**src/rtl/ptvm_multi_vend_fsm.sv**
```systemverilog
// Multi-product vending controller: coin credit, priced selection,
// cancel/refund and serial greedy change payout.
module ptvm_multi_vend_fsm #(
    parameter int                          CREDIT_W   = 8,
    parameter int                          NUM_PROD   = 4,
    parameter logic [NUM_PROD*CREDIT_W-1:0] PRICES    = {8'd9, 8'd6, 8'd5, 8'd3},
    parameter int                          MAX_CREDIT = 20
) (
    input  logic                          clock,
    input  logic                          reset,
    input  logic [2:0]                    coin,
    input  logic [$clog2(NUM_PROD)-1:0]   sel,
    input  logic                          sel_valid,
    input  logic                          cancel,
    output logic                          vend,
    output logic [$clog2(NUM_PROD)-1:0]   vend_id,
    output logic [2:0]                    change_coin,
    output logic [CREDIT_W-1:0]           credit,
    output logic [1:0]                    state,
    output logic                          coin_reject,
    output logic                          no_funds
);

    localparam int SW = $clog2(NUM_PROD);
    localparam int NW = CREDIT_W + 1;

    typedef enum logic [1:0] {
        S_IDLE    = 2'b00,
        S_COLLECT = 2'b01,
        S_VEND    = 2'b10,
        S_CHANGE  = 2'b11
    } state_t;

    state_t              state_q, state_d;
    logic [CREDIT_W-1:0] credit_q, credit_d;
    logic                vend_q, vend_d;
    logic [SW-1:0]       vend_id_q, vend_id_d;
    logic [2:0]          change_q, change_d;
    logic                reject_q, reject_d;
    logic                no_funds_q, no_funds_d;

    logic                coin_ok;
    logic [CREDIT_W-1:0] coin_units;
    logic [NW-1:0]       next_w;
    logic                accept;
    logic [CREDIT_W-1:0] cr;
    logic                sel_ok;
    logic [CREDIT_W-1:0] price;

    // Greedy payout: largest coin that still fits the remaining credit.
    function automatic logic [2:0] pay_code(input logic [CREDIT_W-1:0] c);
        if (c >= CREDIT_W'(5)) begin
            return 3'b101;
        end else if (c >= CREDIT_W'(2)) begin
            return 3'b010;
        end else begin
            return 3'b001;
        end
    endfunction

    function automatic logic [CREDIT_W-1:0] pay_units(input logic [CREDIT_W-1:0] c);
        if (c >= CREDIT_W'(5)) begin
            return CREDIT_W'(5);
        end else if (c >= CREDIT_W'(2)) begin
            return CREDIT_W'(2);
        end else begin
            return CREDIT_W'(1);
        end
    endfunction

    always_comb begin
        coin_ok    = 1'b1;
        coin_units = '0;
        unique case (coin)
            3'b000:  coin_units = CREDIT_W'(0);
            3'b001:  coin_units = CREDIT_W'(1);
            3'b010:  coin_units = CREDIT_W'(2);
            3'b011:  coin_units = CREDIT_W'(3);
            3'b100:  coin_units = CREDIT_W'(4);
            3'b101:  coin_units = CREDIT_W'(5);
            default: coin_ok    = 1'b0;
        endcase
    end

    // One extra bit so a coin on top of a near-full credit cannot wrap.
    assign next_w = {1'b0, credit_q} + {1'b0, coin_units};
    assign accept = coin_ok && (next_w <= NW'(MAX_CREDIT));
    assign cr     = accept ? next_w[CREDIT_W-1:0] : credit_q;
    assign sel_ok = (int'(sel) < NUM_PROD);

    always_comb begin
        price = '0;
        for (int i = 0; i < NUM_PROD; i++) begin
            if (int'(sel) == i) begin
                price = PRICES[i*CREDIT_W +: CREDIT_W];
            end
        end
    end

    always_comb begin
        state_d    = state_q;
        credit_d   = credit_q;
        vend_d     = 1'b0;
        vend_id_d  = vend_id_q;
        change_d   = 3'b000;
        reject_d   = 1'b0;
        no_funds_d = 1'b0;
        unique case (state_q)
            S_IDLE, S_COLLECT: begin
                reject_d = !accept;
                credit_d = cr;
                if (cancel) begin
                    if (cr != '0) begin
                        state_d  = S_CHANGE;
                        change_d = pay_code(cr);
                        credit_d = cr - pay_units(cr);
                    end
                end else if (sel_valid && sel_ok && (cr >= price)) begin
                    state_d   = S_VEND;
                    vend_d    = 1'b1;
                    vend_id_d = sel;
                    credit_d  = cr - price;
                end else begin
                    no_funds_d = sel_valid;
                    state_d    = (cr != '0) ? S_COLLECT : S_IDLE;
                end
            end
            S_VEND, S_CHANGE: begin
                reject_d = (coin != 3'b000);
                if (credit_q != '0) begin
                    state_d  = S_CHANGE;
                    change_d = pay_code(credit_q);
                    credit_d = credit_q - pay_units(credit_q);
                end else begin
                    state_d = S_IDLE;
                end
            end
            default: state_d = S_IDLE;
        endcase
    end

    always_ff @(posedge clock or posedge reset) begin
        if (reset) begin
            state_q    <= S_IDLE;
            credit_q   <= '0;
            vend_q     <= 1'b0;
            vend_id_q  <= '0;
            change_q   <= 3'b000;
            reject_q   <= 1'b0;
            no_funds_q <= 1'b0;
        end else begin
            state_q    <= state_d;
            credit_q   <= credit_d;
            vend_q     <= vend_d;
            vend_id_q  <= vend_id_d;
            change_q   <= change_d;
            reject_q   <= reject_d;
            no_funds_q <= no_funds_d;
        end
    end

    assign vend        = vend_q;
    assign vend_id     = vend_id_q;
    assign change_coin = change_q;
    assign credit      = credit_q;
    assign state       = state_q;
    assign coin_reject = reject_q;
    assign no_funds    = no_funds_q;

endmodule

```
**config.mk**
```make
export PLATFORM = asap7
export DESIGN_NAME = ptvm_multi_vend_fsm
export DESIGN_NICKNAME = d
export VERILOG_FILES = /design/src/rtl/ptvm_multi_vend_fsm.sv
export SDC_FILE = /design/constraint.sdc
export NUM_CORES = 1
export LEC_CHECK = 0
export BUFFER_PORTS_ARGS = -buffer_cell BUFx4_ASAP7_75t_R
export CAP_MARGIN = 20
export CORE_ASPECT_RATIO = 0.7
export CORE_MARGIN = 1
export CORE_UTILIZATION = 49
export CORNER = WC
export DETAILED_ROUTE_END_ITERATION = 10
export GPL_ROUTABILITY_DRIVEN = 0
export MAX_ROUTING_LAYER = M5
export PLACE_DENSITY = 0.78
export SLEW_MARGIN = 30
export SYNTH_ARGS = -nofsm -noshare
export SYNTH_HDL_FRONTEND = slang
export SYNTH_SLANG_ARGS = --single-unit
```
**constraint.sdc**
```tcl
# times in ps, capacitances in fF
create_clock -name clock -period 2040 [get_ports clock]
set_clock_uncertainty 20 [all_clocks]
set_input_delay 408 -clock clock [delete_from_list [all_inputs] [get_ports clock]]
set_output_delay 408 -clock clock [all_outputs]
set_load 2 [all_outputs]
```
Word level (Yosys, flattened, before mapping)
Index checks and enable logic that the tools add are counted.
{ "totals": {"ff_bits": 18, "inputBits": 9, "out_inout_bits": 18, "word_cells": 86} }
{ "classes": {"addsub": 4, "order_cmp": 6, "eq_ne": 13, "mux": 42, "n_bitwise": 1, "n_reduce_logical": 13} }
{ "op_table": {"columns": ["cell", "count"], "rows": [
  ["$mux W8", 13],
  ["$sub A8 B8 Y8", 3],
  ["$mux W3", 7],
  ["$mux W2", 9],
  ["$ge A8 B2 Y1 const B", 2],
  ["$ge A8 B3 Y1 const B", 2],
  ["$pmux W8 S2", 1],
  ["$reduce_bool A8 Y1", 2],
  ["$pmux W3 S5", 1],
  ["$add A8 B8 Y9", 1],
  ["$le A9 B5 Y1 const B", 1],
  ["$eq A2 B2 Y1 const B", 4],
  ["$ge A8 B8 Y1", 1],
  ["$mux W1", 8],
  ["$eq A3 B2 Y1 const B", 2],
  ["$eq A3 B3 Y1 const B", 2],
  ["$pmux W3 S2", 1],
  ["$reduce_or A6 Y1", 1],
  ["$eq A2 B1 Y1 const B", 2],
  ["$logic_not A2 Y1", 2],
  ["$pmux W2 S2", 1],
  ["$reduce_or A2 Y1", 2],
  ["$eq A3 B1 Y1 const B", 1],
  ["$logic_not A3 Y1", 1],
  ["other kinds (8)", 9]
]} }

Depth between registers and ports, before layout
Gate-level depths: netlist (run 1).
{ "logic_depth": {"word_depth": 16, "mapped_depth": 18, "ltp_nobuf": 17} }

Worst setup path before layout (run 1)
Ideal clock, no wire load.
{ "synth_timing": {"kind": "input -> register", "start": "in coin[1]", "end": "reg credit_q[1], in the netlist credit[1]", "setup_ps": 34.5, "arrival_time_ps": 1151.6, "required_time_ps": 1985.5, "slack_ps": 833.9, "stages": 18, "path_buffers": 1, "path_cell_list": "BUFx4f AND2x2 AO21x1 AO32x1 OR4x1 AO31x2 AND3x1 XNOR2x2 INVx1 FAx1 INVx2 NAND2x1 NOR2x1 AO21x1 OR4x2 INVx5 AO22x2 OA33x2"} }
{ "synth_between": {"elab_chain_cells": 16, "elab_cells_between_ends": 29, "classes_between": "add/sub (3); order compare (4); eq/ne (5); mux (12); reduce/logical (5)"} }
{ "synth_lines": {"columns": ["item", "line", "text"], "rows": [
  ["from (decl)", "11", "input logic [2:0] coin,"],
  ["$eq A3 B3 Y1 (tied with other cells)", "74", "unique case (coin)"],
  ["$pmux W3 S5", "74", null],
  ["$add A8 B8 Y9", "86", "assign next_w = {1'b0, credit_q} + {1'b0, coin_units};"],
  ["$le A9 B5 Y1", "87", "assign accept = coin_ok && (next_w <= NW'(MAX_CREDIT));"],
  ["$logic_and A1 B1 Y1", "87", null],
  ["$mux W8 *", "88", "assign cr = accept ? next_w[CREDIT_W-1:0] : credit_q;"],
  ["$ge A8 B2 Y1", "64", "end else if (c >= CREDIT_W'(2)) begin"],
  ["$mux W2", "64", null],
  ["$mux W3", "62", "if (c >= CREDIT_W'(5)) begin"],
  ["$mux W8", "113", "if (cr != '0) begin"],
  ["$mux W8", "112", "if (cancel) begin"],
  ["$mux W8", "108", "unique case (state_q)"],
  ["$sub A8 B8 Y8", "116", "credit_d = cr - pay_units(cr);"],
  ["$mux W8", "113", null],
  ["$mux W8 *", "112", null],
  ["$pmux W8 S2 *", "108", null],
  ["to (signal assigned)", "153", "credit_q <= credit_d;"],
  ["to (decl)", "35", "logic [CREDIT_W-1:0] credit_q, credit_d;"]
]} }
Every way passes the cells marked *; elsewhere a longest branch is shown, timed or not. The select of a mux whose other input is x is not followed.
A chain may end at the register's enable or synchronous reset.

Final worst setup path (run 1)
Ends and elaborated chain as after synthesis.

==> results.yml, run 1 <==
worst_setup_path:
  end_kind: "register"
  reg2reg_depth: 17
  cp_max_fo: 11
  required_ps: 2066
  r2r_start: "credit[1]"
  ff2ff_setup_slack_ps: 1061
  critPathLaunchType: "input port"
  critical_path_class: "input port to register"
  reg2reg_to: "credit[1]"
  cp.arrival_ps: 1234
sta:
  finalMaxSlewViolations: 0
  hold_viol_final: 0
  setup_tns_ps: 0
  period_share: 0.592
  rsz0062_at_grt: "no"
  finalSetupViolations: 0
  worst_slew_pin_slew_ps: 166
  max_freq_mhz: 828
  min_period_ps: 1208
  relSlewSlack: 0.483
  timing.hold.ws_ps: 78.3
  setup_ws_ps: 832
clock_network:
  cts-resized-gates: 0
  cts_buffers: 3
  clock_path_buffers: 2
  cts_hold_buffers: 0
  path_clk_slew_ps: 48
  insertion_delay_ps: 71
  tritoncts: "done"
  cts_setup_buffers: 0
  clock-sinks: 18
  cts_root_buf: "BUFx2"
  h-tree-depth: 1
route:
  postRouteAntennaNets: 0
  via_per_inst: 7.37
  drtIter0Drc: 57
  drc: 0
  vias: 2323
  routed_wl_um: 620
  wl_per_cell_um: 1.97
  firstDrtPassIters: 4
finish:
  area.sequential_um2: 6.82
  synthToLayoutAreaGrowth_pct: 13.6
  multi_input_area_um2: 19.0
  drive_gt1_frac: 0.390
  nets: 282
  fill_cells: 295
  n_antenna_cell: 0
power_and_ir_drop:
  intPower_uw: 52.9
  combPwrFrac: 0.759
  p_leak_uw: 0.343
  power_density_mw_per_mm2: 2980
  irDropWorstVdd_uv: 1310
  total_power_uw: 98.7
  clkPwrFrac: 0.053
  p_seq_frac: 0.188
  p_sw_uw: 45.4
  sw_frac_of_total: 0.460
floorplanning:
  die_h_um: 8.45
  start_util: 0.510
  io_pins: 27
  fp.dieW_um: 11.2
  rows: 23
  dieArea_um2: 94.7
  core_um2: 57.0
placed_design:
  dp_slack_ps: 763
  dp_hpwl_um: 482
  io_buffers: 26
synthesis:
  ys_seq_elements: 18
  async_reset_ff_frac: 1.00
  synth_area_um2: 29.1
  ys.flop_type: "DFFASRHQNx1"
  synth.most_common_cell: "INVx1"
  synth_cell_types: 48
  syn_inst: 234
  synth_commonest_cells: "INVx1, DFFASRHQNx1, AND3x1, AO21x1, NAND2x1"
  synth_top_area_cell: "DFFASRHQNx1"
  seq_area_frac_synth: 0.234
  synthTopCellsByArea: "DFFASRHQNx1, XNOR2x2, AND3x1"
  ys_warn_count: 1
  synth_top_area_frac: 0.234
  syn_area_per_cell_um2: 0.124
job:
  drv_cap: 0
global_route:
  gr-usage-all-layers: 0.106
  grt_max_degree: 19
  grt_first_pass_wirelength_um: 970
  grt_overflow: 0
  grt_pass1_vias: 1960
worst_hold_path:
  min_to: "credit[7]"
  min_path_cells: 1
  min_from: "credit[7]"
  hold_path.class: "register to register"
outcome:
  outcome: "completed"
## per-stage QoR
| step | std cells | util | area (um2) |
|---|---|---|---|
| after floorplan | 251 | - | 29.8 |
| after global placement | 311 | 0.573 | 32.6 |
| after detailed placement | 311 | 0.573 | 32.7 |
| after CTS | 315 | 0.580 | 33.1 |
| after global routing | 315 | 0.580 | 33.1 |
| final | 315 | 0.580 | 33.1 |
## metal layers
layer	wire, um	global-route usage
M7	0	-
M2	248	0.209
M4	72	0.0198
M5	16	0.0195
M3	283	0.149
M6	0	-
## worst max-delay path by stage
stage                     slack [ps]  cells past startpoint   endpoint    start
after detailed placement         763                     18  credit[1]  coin[1]
after floorplan                  834                     18  credit[1]  coin[1]
after global placement           778                     18  credit[1]  coin[1]
after global routing             822                     18  credit[1]  coin[1]
final                            832                     18  credit[1]  coin[1]
after CTS                        844                     18  credit[1]  coin[1]
## cell type report
type / count / share of cell area
Clock buffer: 4 / 0.0119
Inverter: 39 / 0.0622
Multi-Input combinational cell: 164 / 0.575
Sequential cell: 18 / 0.206
Tap cell: 46 / 0.0406
Tie cell: 18 / 0.0238
Timing Repair Buffer: 26 / 0.0803
## sequential cells by signal, indices dropped and copies added (netlist names)
signal       flops
change_coin      3
coin_reject      1
credit           8
no_funds         1
state            2
vend             1
vend_id          2
## placed cells by master, fill, tap and decap left out, drive strengths merged, types with 5 or more instances in the layout
| master | n |
|---|---|
| OR4 | 6 |
| AO32 | 6 |
| AND2 | 12 |
| INV | 39 |
| TIEHI | 18 |
| NOR2 | 11 |
| BUF | 30 |
| NAND2 | 15 |
| OR3 | 8 |
| AOI21 | 5 |
| AO21 | 17 |
| OA211 | 7 |
| DFFASRHQN | 18 |
| XNOR2 | 11 |
| OA21 | 13 |
| AND3 | 17 |
## power groups by stage
stage               Combinational (uW)  Clock, uW  Sequential [uW]
detailed placement                74.3          0             18.8
CTS                               74.4       5.23             18.5
global route                      77.7       5.49             18.9
finish                            74.9       5.21             18.6
global placement                  74.0          0             18.8
floorplan                         66.9          0             16.2
## worst max-delay path, cell delays in order
cell and delay (ps):
BUFx4 44, INVx1 41, OR3x1 50, OA211x2 62, OR2x2 40, AO31x2 42, AND3x1 32, XNOR2x2 64
INVx1 32, FAx1 71, INVx2 43, NAND2x1 36, NOR2x1 31, AO21x1 51, OR4x2 91, INVx5 22
AO22x2 36, OA33x2 35
## cells by family (layout without fill, tap and decap cells)
group	Yosys count	in the layout	synth area share
compound gates	70	70	0.302
flops	18	18	0.234
fa+ha+maj	4	4	0.0256
xor+xnor	13	13	0.0716
simple gates	77	77	0.254
other cells	1	18	0.00150
buf+inv	51	69	0.111
(Power assumes the default switching activity.)
==> run 2, diff against run 1 <==
--- a/config.mk
+++ b/config.mk
@@ -14,7 +14,7 @@
 export DETAILED_ROUTE_END_ITERATION = 10
 export GPL_ROUTABILITY_DRIVEN = 0
 export MAX_ROUTING_LAYER = M5
-export PLACE_DENSITY = 0.78
+export PLACE_DENSITY = 0.8
 export SLEW_MARGIN = 30
 export SYNTH_ARGS = -nofsm -noshare
 export SYNTH_HDL_FRONTEND = slang
==> constraint.sdc (replaced) <==
# times in ps, capacitances in fF
create_clock -name clock -period 1090 [get_ports clock]
set_clock_uncertainty 20 [all_clocks]
set_input_delay 218 -clock clock [delete_from_list [all_inputs] [get_ports clock]]
set_output_delay 218 -clock clock [all_outputs]
set_load 2 [all_outputs]
==> run 2 against run 1 <==
Effect of this change: register-to-register slack got worse by 920 ps; largest power group unchanged; sequential cell count stayed put; worst hold slack improved by 0.69 ps; combinational power increased by 90%; via count decreased by 0.17%; non-clock buffer count up 3; sequential share of layout area barely moved; sequential power is 87% higher; final cell count grew 0.63%; first-iteration DRC count is 1.8% higher; clock power grew 36%; wire length is 0.97% higher.
==> results.yml, run 2 (synthesis results as in run 1) <==
floorplanning:
  start_util: 0.510
  fp.dieW_um: 11.2
  dieArea_um2: 94.7
  core_um2: 57.0
  io_pins: 27
  die_h_um: 8.45
  rows: 23
power_and_ir_drop:
  power_density_mw_per_mm2: 5550
  p_sw_uw: 85.5
  p_seq_frac: 0.189
  intPower_uw: 97.9
  p_leak_uw: 0.342
  total_power_uw: 184
  irDropWorstVdd_uv: 2610
  clkPwrFrac: 0.038
  combPwrFrac: 0.773
  sw_frac_of_total: 0.465
worst_hold_path:
  hold_path.class: "register to register"
worst_setup_path:
  cp.arrival_ps: 1011
  path_buf_inv: 4
  path_delay_family: "simple AND/OR/NAND/NOR gates"
  end_kind: "register"
  crit_chain: "BUFx4 > INVx1 > OR3x1 > OA211x2 > OR2x2 > AO31x2 > AND3x1 > XNOR2x2 > AND2x2 > FAx1 > INVx2 > NAND2x1 > NOR2x1 > AO21x1 > OR4x2 > INVx5 > AO22x2 > OA33x2"
  required_ps: 1112
  critPathLaunchType: "input port"
  slowest_stage: "OR4x2"
  cp_max_fo: 11
  critical_path_class: "input port to register"
  slowest_delay_ps: 91
clock_network:
  clock-sinks: 18
  tritoncts: "done"
  cts_hold_buffers: 0
  path_clk_slew_ps: 49
  cts-resized-gates: 0
  cts_root_buf: "BUFx2"
  h-tree-depth: 1
  cts_buffers: 3
  insertion_delay_ps: 68
  cts_setup_buffers: 0
  clock_path_buffers: 2
sta:
  relSlewSlack: 0.483
  timing.hold.ws_ps: 79.0
  hold_viol_final: 0
  max_freq_mhz: 1010
  min_period_ps: 989
  setup_tns_ps: 0
  worst_slew_pin_slew_ps: 166
  finalMaxSlewViolations: 0
  finalSetupViolations: 0
  setup_ws_ps: 101
  period_share: 0.907
  rsz0062_at_grt: "no"
route:
  routed_wl_um: 626
  drtIter0Drc: 58
  via_per_inst: 7.32
  vias: 2319
  drc: 0
  m2_length_um: 237
  dr_wl_m3_um: 299
  wl_per_cell_um: 1.97
  wl_m4_um: 77
  firstDrtPassIters: 4
  postRouteAntennaNets: 0
global_route:
  grt_overflow: 0
  gr-usage-all-layers: 0.108
  grt_pass1_vias: 2081
  grt_max_degree: 19
  grt_first_pass_wirelength_um: 1000
finish:
  synthToLayoutAreaGrowth_pct: 13.7
  nets: 285
  design_area_um2: 33.1
  drive_gt1_frac: 0.395
  largest_register_ffs: 8
  final_cell_mix: "INVx1, BUFx4, DFFASRHQNx1, TIEHIx1"
  n_antenna_cell: 0
  fill_cells: 309
  final_common_cell: "INVx1"
job:
  drv_cap: 0
placed_design:
  dp_hpwl_um: 497
  dp_slack_ps: 30.8
  io_buffers: 26
  place_area_um2: 32.9
outcome:
  outcome: "completed"
==> run 2: changes by cell type in the layout (fill, tap and decap cells not counted) <==
cell / previous run / this run
BUFx2: 3 / 6
BUFx8: 1 / 0
==> run 2: through the flow <==
stage / util / cells
floorplan: - / 251
global placement: 0.576 / 314
detailed placement: 0.577 / 314
CTS: 0.581 / 317
global route: 0.581 / 317
finish: 0.581 / 317
==> run 2: final timing paths <==
path | from | to | slack [ps] | cells after the start
max | coin[1] | credit[1] | 101 | 18
max reg2reg | credit[1] | credit[2] | 139 | 17
min in group asynchronous | reset | credit[7] | 160 | 2
min | credit[7] | credit[7] | 79 | 1
min reg2reg | credit[7] | credit[7] | 79 | 1
max in group asynchronous | reset | credit[1] | 855 | 2
==> run 2: cell type report <==
cell class | instances | area (um2) | area share
repair buffers | 29 | 2.87 | 0.0868
clock buffers | 3 | 0.219 | 0.00661
flip-flops and latches | 18 | 6.82 | 0.206
tie cells | 18 | 0.787 | 0.0238
multi-input cells | 164 | 19.0 | 0.574
inverters | 39 | 2.06 | 0.0621
well taps | 46 | 1.34 | 0.0405
==> run 2: worst reg2reg max path, delay by kind of cell, from the launching register on <==
family,cells,stage delay [ps]
buf+inv,2,59
flops,1,162
fa+ha+maj,1,46
compound gates,5,207
simple gates,8,370
xor+xnor,1,63
==> run 2: power groups by stage <==
stage          Sequential, uW  Clock [uW]  Combinational (uW)
4_1_cts                  34.5        7.16                 141
2_1_floorplan            30.2           0                 125
6_report                 34.7        7.06                 142
5_1_grt                  35.2        7.61                 148
3_5_place_dp             35.0           0                 141
3_3_place_gp             35.0           0                 140
==> run 2: metal layers <==
metal | up-vias | global-route usage | part of all wire
M2 | 1251 | 0.202 | 0.38
M7 | - | - | 0
M1 | 871 | - | -
M5 | 0 | 0.00926 | 0.018
M4 | 19 | 0.0259 | 0.12
M6 | 0 | - | 0
M3 | 178 | 0.164 | 0.48
==> run 3, diff against run 2 <==
--- a/config.mk
+++ b/config.mk
@@ -9,12 +9,12 @@
 export CAP_MARGIN = 20
 export CORE_ASPECT_RATIO = 0.7
 export CORE_MARGIN = 1
-export CORE_UTILIZATION = 49
+export CORE_UTILIZATION = 44
 export CORNER = WC
 export DETAILED_ROUTE_END_ITERATION = 10
 export GPL_ROUTABILITY_DRIVEN = 0
 export MAX_ROUTING_LAYER = M5
-export PLACE_DENSITY = 0.8
+export PLACE_DENSITY = 0.74
 export SLEW_MARGIN = 30
 export SYNTH_ARGS = -nofsm -noshare
 export SYNTH_HDL_FRONTEND = slang
==> run 3 against run 2 <==
Effect of this change: first-iteration DRC count rose by 26%; critical path depth did not move; combinational power barely moved; wire length rose by 0.16%; core utilization fell by 5.1 points; via count rose by 0.73%; sequential power barely moved; sequential share of layout area barely moved; final cell count rose by 0.63%; setup slack got worse by 1.6 ps; register-to-register slack got worse by 7 ps; highest routed layer unchanged; die area rose by 8.9%.
==> results.yml, run 3 (synthesis results as in run 1) <==
outcome:
  outcome: "completed"
worst_setup_path:
  critical_path_class: "input port to register"
  r2r_start: "credit[1]"
  crit_chain: "BUFx4 > INVx1 > NAND2x1 > OA211x2 > OR2x2 > AO31x2 > AND3x1 > XNOR2x2 > AND2x2 > FAx1 > INVx2 > NAND2x1 > NOR2x1 > AO21x1 > OR4x2 > INVx5 > AND2x2 > OA33x2"
  cp.arrival_ps: 1011
  ff2ff_setup_slack_ps: 132
  reg2reg_to: "credit[2]"
  critPathLaunchType: "input port"
  end_kind: "register"
  slowest_delay_ps: 91
  reg2reg_depth: 17
  cp_max_fo: 11
  slowest_stage: "OR4x2"
  required_ps: 1111
clock_network:
  cts_buffers: 3
  insertion_delay_ps: 68
  cts_setup_buffers: 0
  path_clk_slew_ps: 50
  cts_root_buf: "BUFx2"
  cts-resized-gates: 0
  tritoncts: "done"
  clock-sinks: 18
  clock_path_buffers: 2
  h-tree-depth: 1
  cts_hold_buffers: 0
sta:
  timing.hold.ws_ps: 77.3
  relSlewSlack: 0.472
  finalSetupViolations: 0
  finalMaxSlewViolations: 0
  setup_tns_ps: 0
  hold_viol_final: 0
  period_share: 0.909
  min_period_ps: 990
  max_freq_mhz: 1010
  rsz0062_at_grt: "no"
  worst_slew_pin_slew_ps: 169
worst_hold_path:
  hold_path.class: "register to register"
  min_to: "credit[7]"
  min_from: "credit[7]"
  min_path_cells: 1
route:
  wl_m4_um: 82
  via_per_inst: 7.32
  wl_per_cell_um: 1.97
  drtIter0Drc: 73
  routed_wl_um: 627
  vias: 2336
  firstDrtPassIters: 4
  postRouteAntennaNets: 0
  m2_length_um: 246
  drc: 0
  dr_wl_m3_um: 285
floorplanning:
  start_util: 0.465
  die_h_um: 8.80
  fp.dieW_um: 11.7
  dieArea_um2: 103
  rows: 24
  io_pins: 27
  core_um2: 62.6
placed_design:
  dp_hpwl_um: 496
  io_buffers: 26
  dp_cells: 316
global_route:
  grtUsagem3: 0.141
  grtUsagem4: 0.0200
  grt_max_degree: 19
  gr-usage-all-layers: 0.0991
  grt_overflow: 0
  grt_first_pass_wirelength_um: 1010
  grt.busiest_layer: "M2"
  grt_pass1_vias: 2072
  grt_use_m2: 0.196
job:
  drv_cap: 0
power_and_ir_drop:
  irDropWorstVdd_uv: 1640
  p_leak_uw: 0.342
  total_power_uw: 183
  power_density_mw_per_mm2: 5530
finish:
  n_antenna_cell: 0
  final_common_cell: "INVx1"
  fin_cells: 319
  largest_register_ffs: 8
  drive_gt1_frac: 0.395
  nets: 285
  final_cell_mix: "INVx1, BUFx4, DFFASRHQNx1, TIEHIx1"
  synthToLayoutAreaGrowth_pct: 13.9
run 3: layout make-up:
class | count | area (um2)
Clock buffer | 3 | 0.219
Fill cell | 334 | 29.5
Inverter | 39 | 2.06
Multi-Input combinational cell | 164 | 19.0
Sequential cell | 18 | 6.82
Tap cell | 48 | 1.40
Tie cell | 18 | 0.787
Timing Repair Buffer | 29 | 2.87
run 3: layer usage:
layer / vias up / share of wire
M5: 0 / 0.021
M6: 0 / 0
M3: 202 / 0.45
M2: 1242 / 0.39
M7: - / 0
M4: 23 / 0.13
M1: 869 / -
run 3: worst max-delay path by stage:
stage	from	to	slack, ps	cells after the start
2_1_floorplan	coin[1]	credit[1]	74	18
3_3_place_gp	coin[1]	credit[1]	49	18
3_5_place_dp	coin[1]	credit[1]	29	18
4_1_cts	coin[1]	credit[1]	107	18
5_1_grt	coin[1]	credit[1]	79	18
6_report	coin[1]	credit[2]	100	18
run 3: worst max-delay path, delay by kind of cell:
family          cells  cell delay [ps]
compound gates      4              185
xor+xnor            1               62
fa+ha+maj           1               46
buf+inv             4              145
simple gates        8              351
run 3: power by group:
group / internal (uW) / switching [uW] / total, uW
clock: 2.23 / 4.79 / 7.03
sequential: 24.1 / 10.6 / 34.8
combinational: 71.6 / 69.7 / 142
run 3: metrics by stage:
step / setup WS (ps) / utilization / instance area (um2)
after floorplan: 73.9 / - / 29.8
after global placement: 48.5 / 0.526 / 32.9
after detailed placement: 28.8 / 0.526 / 32.9
after CTS: 107 / 0.529 / 33.2
after global routing: 79.1 / 0.529 / 33.2
final: 99.6 / 0.529 / 33.2
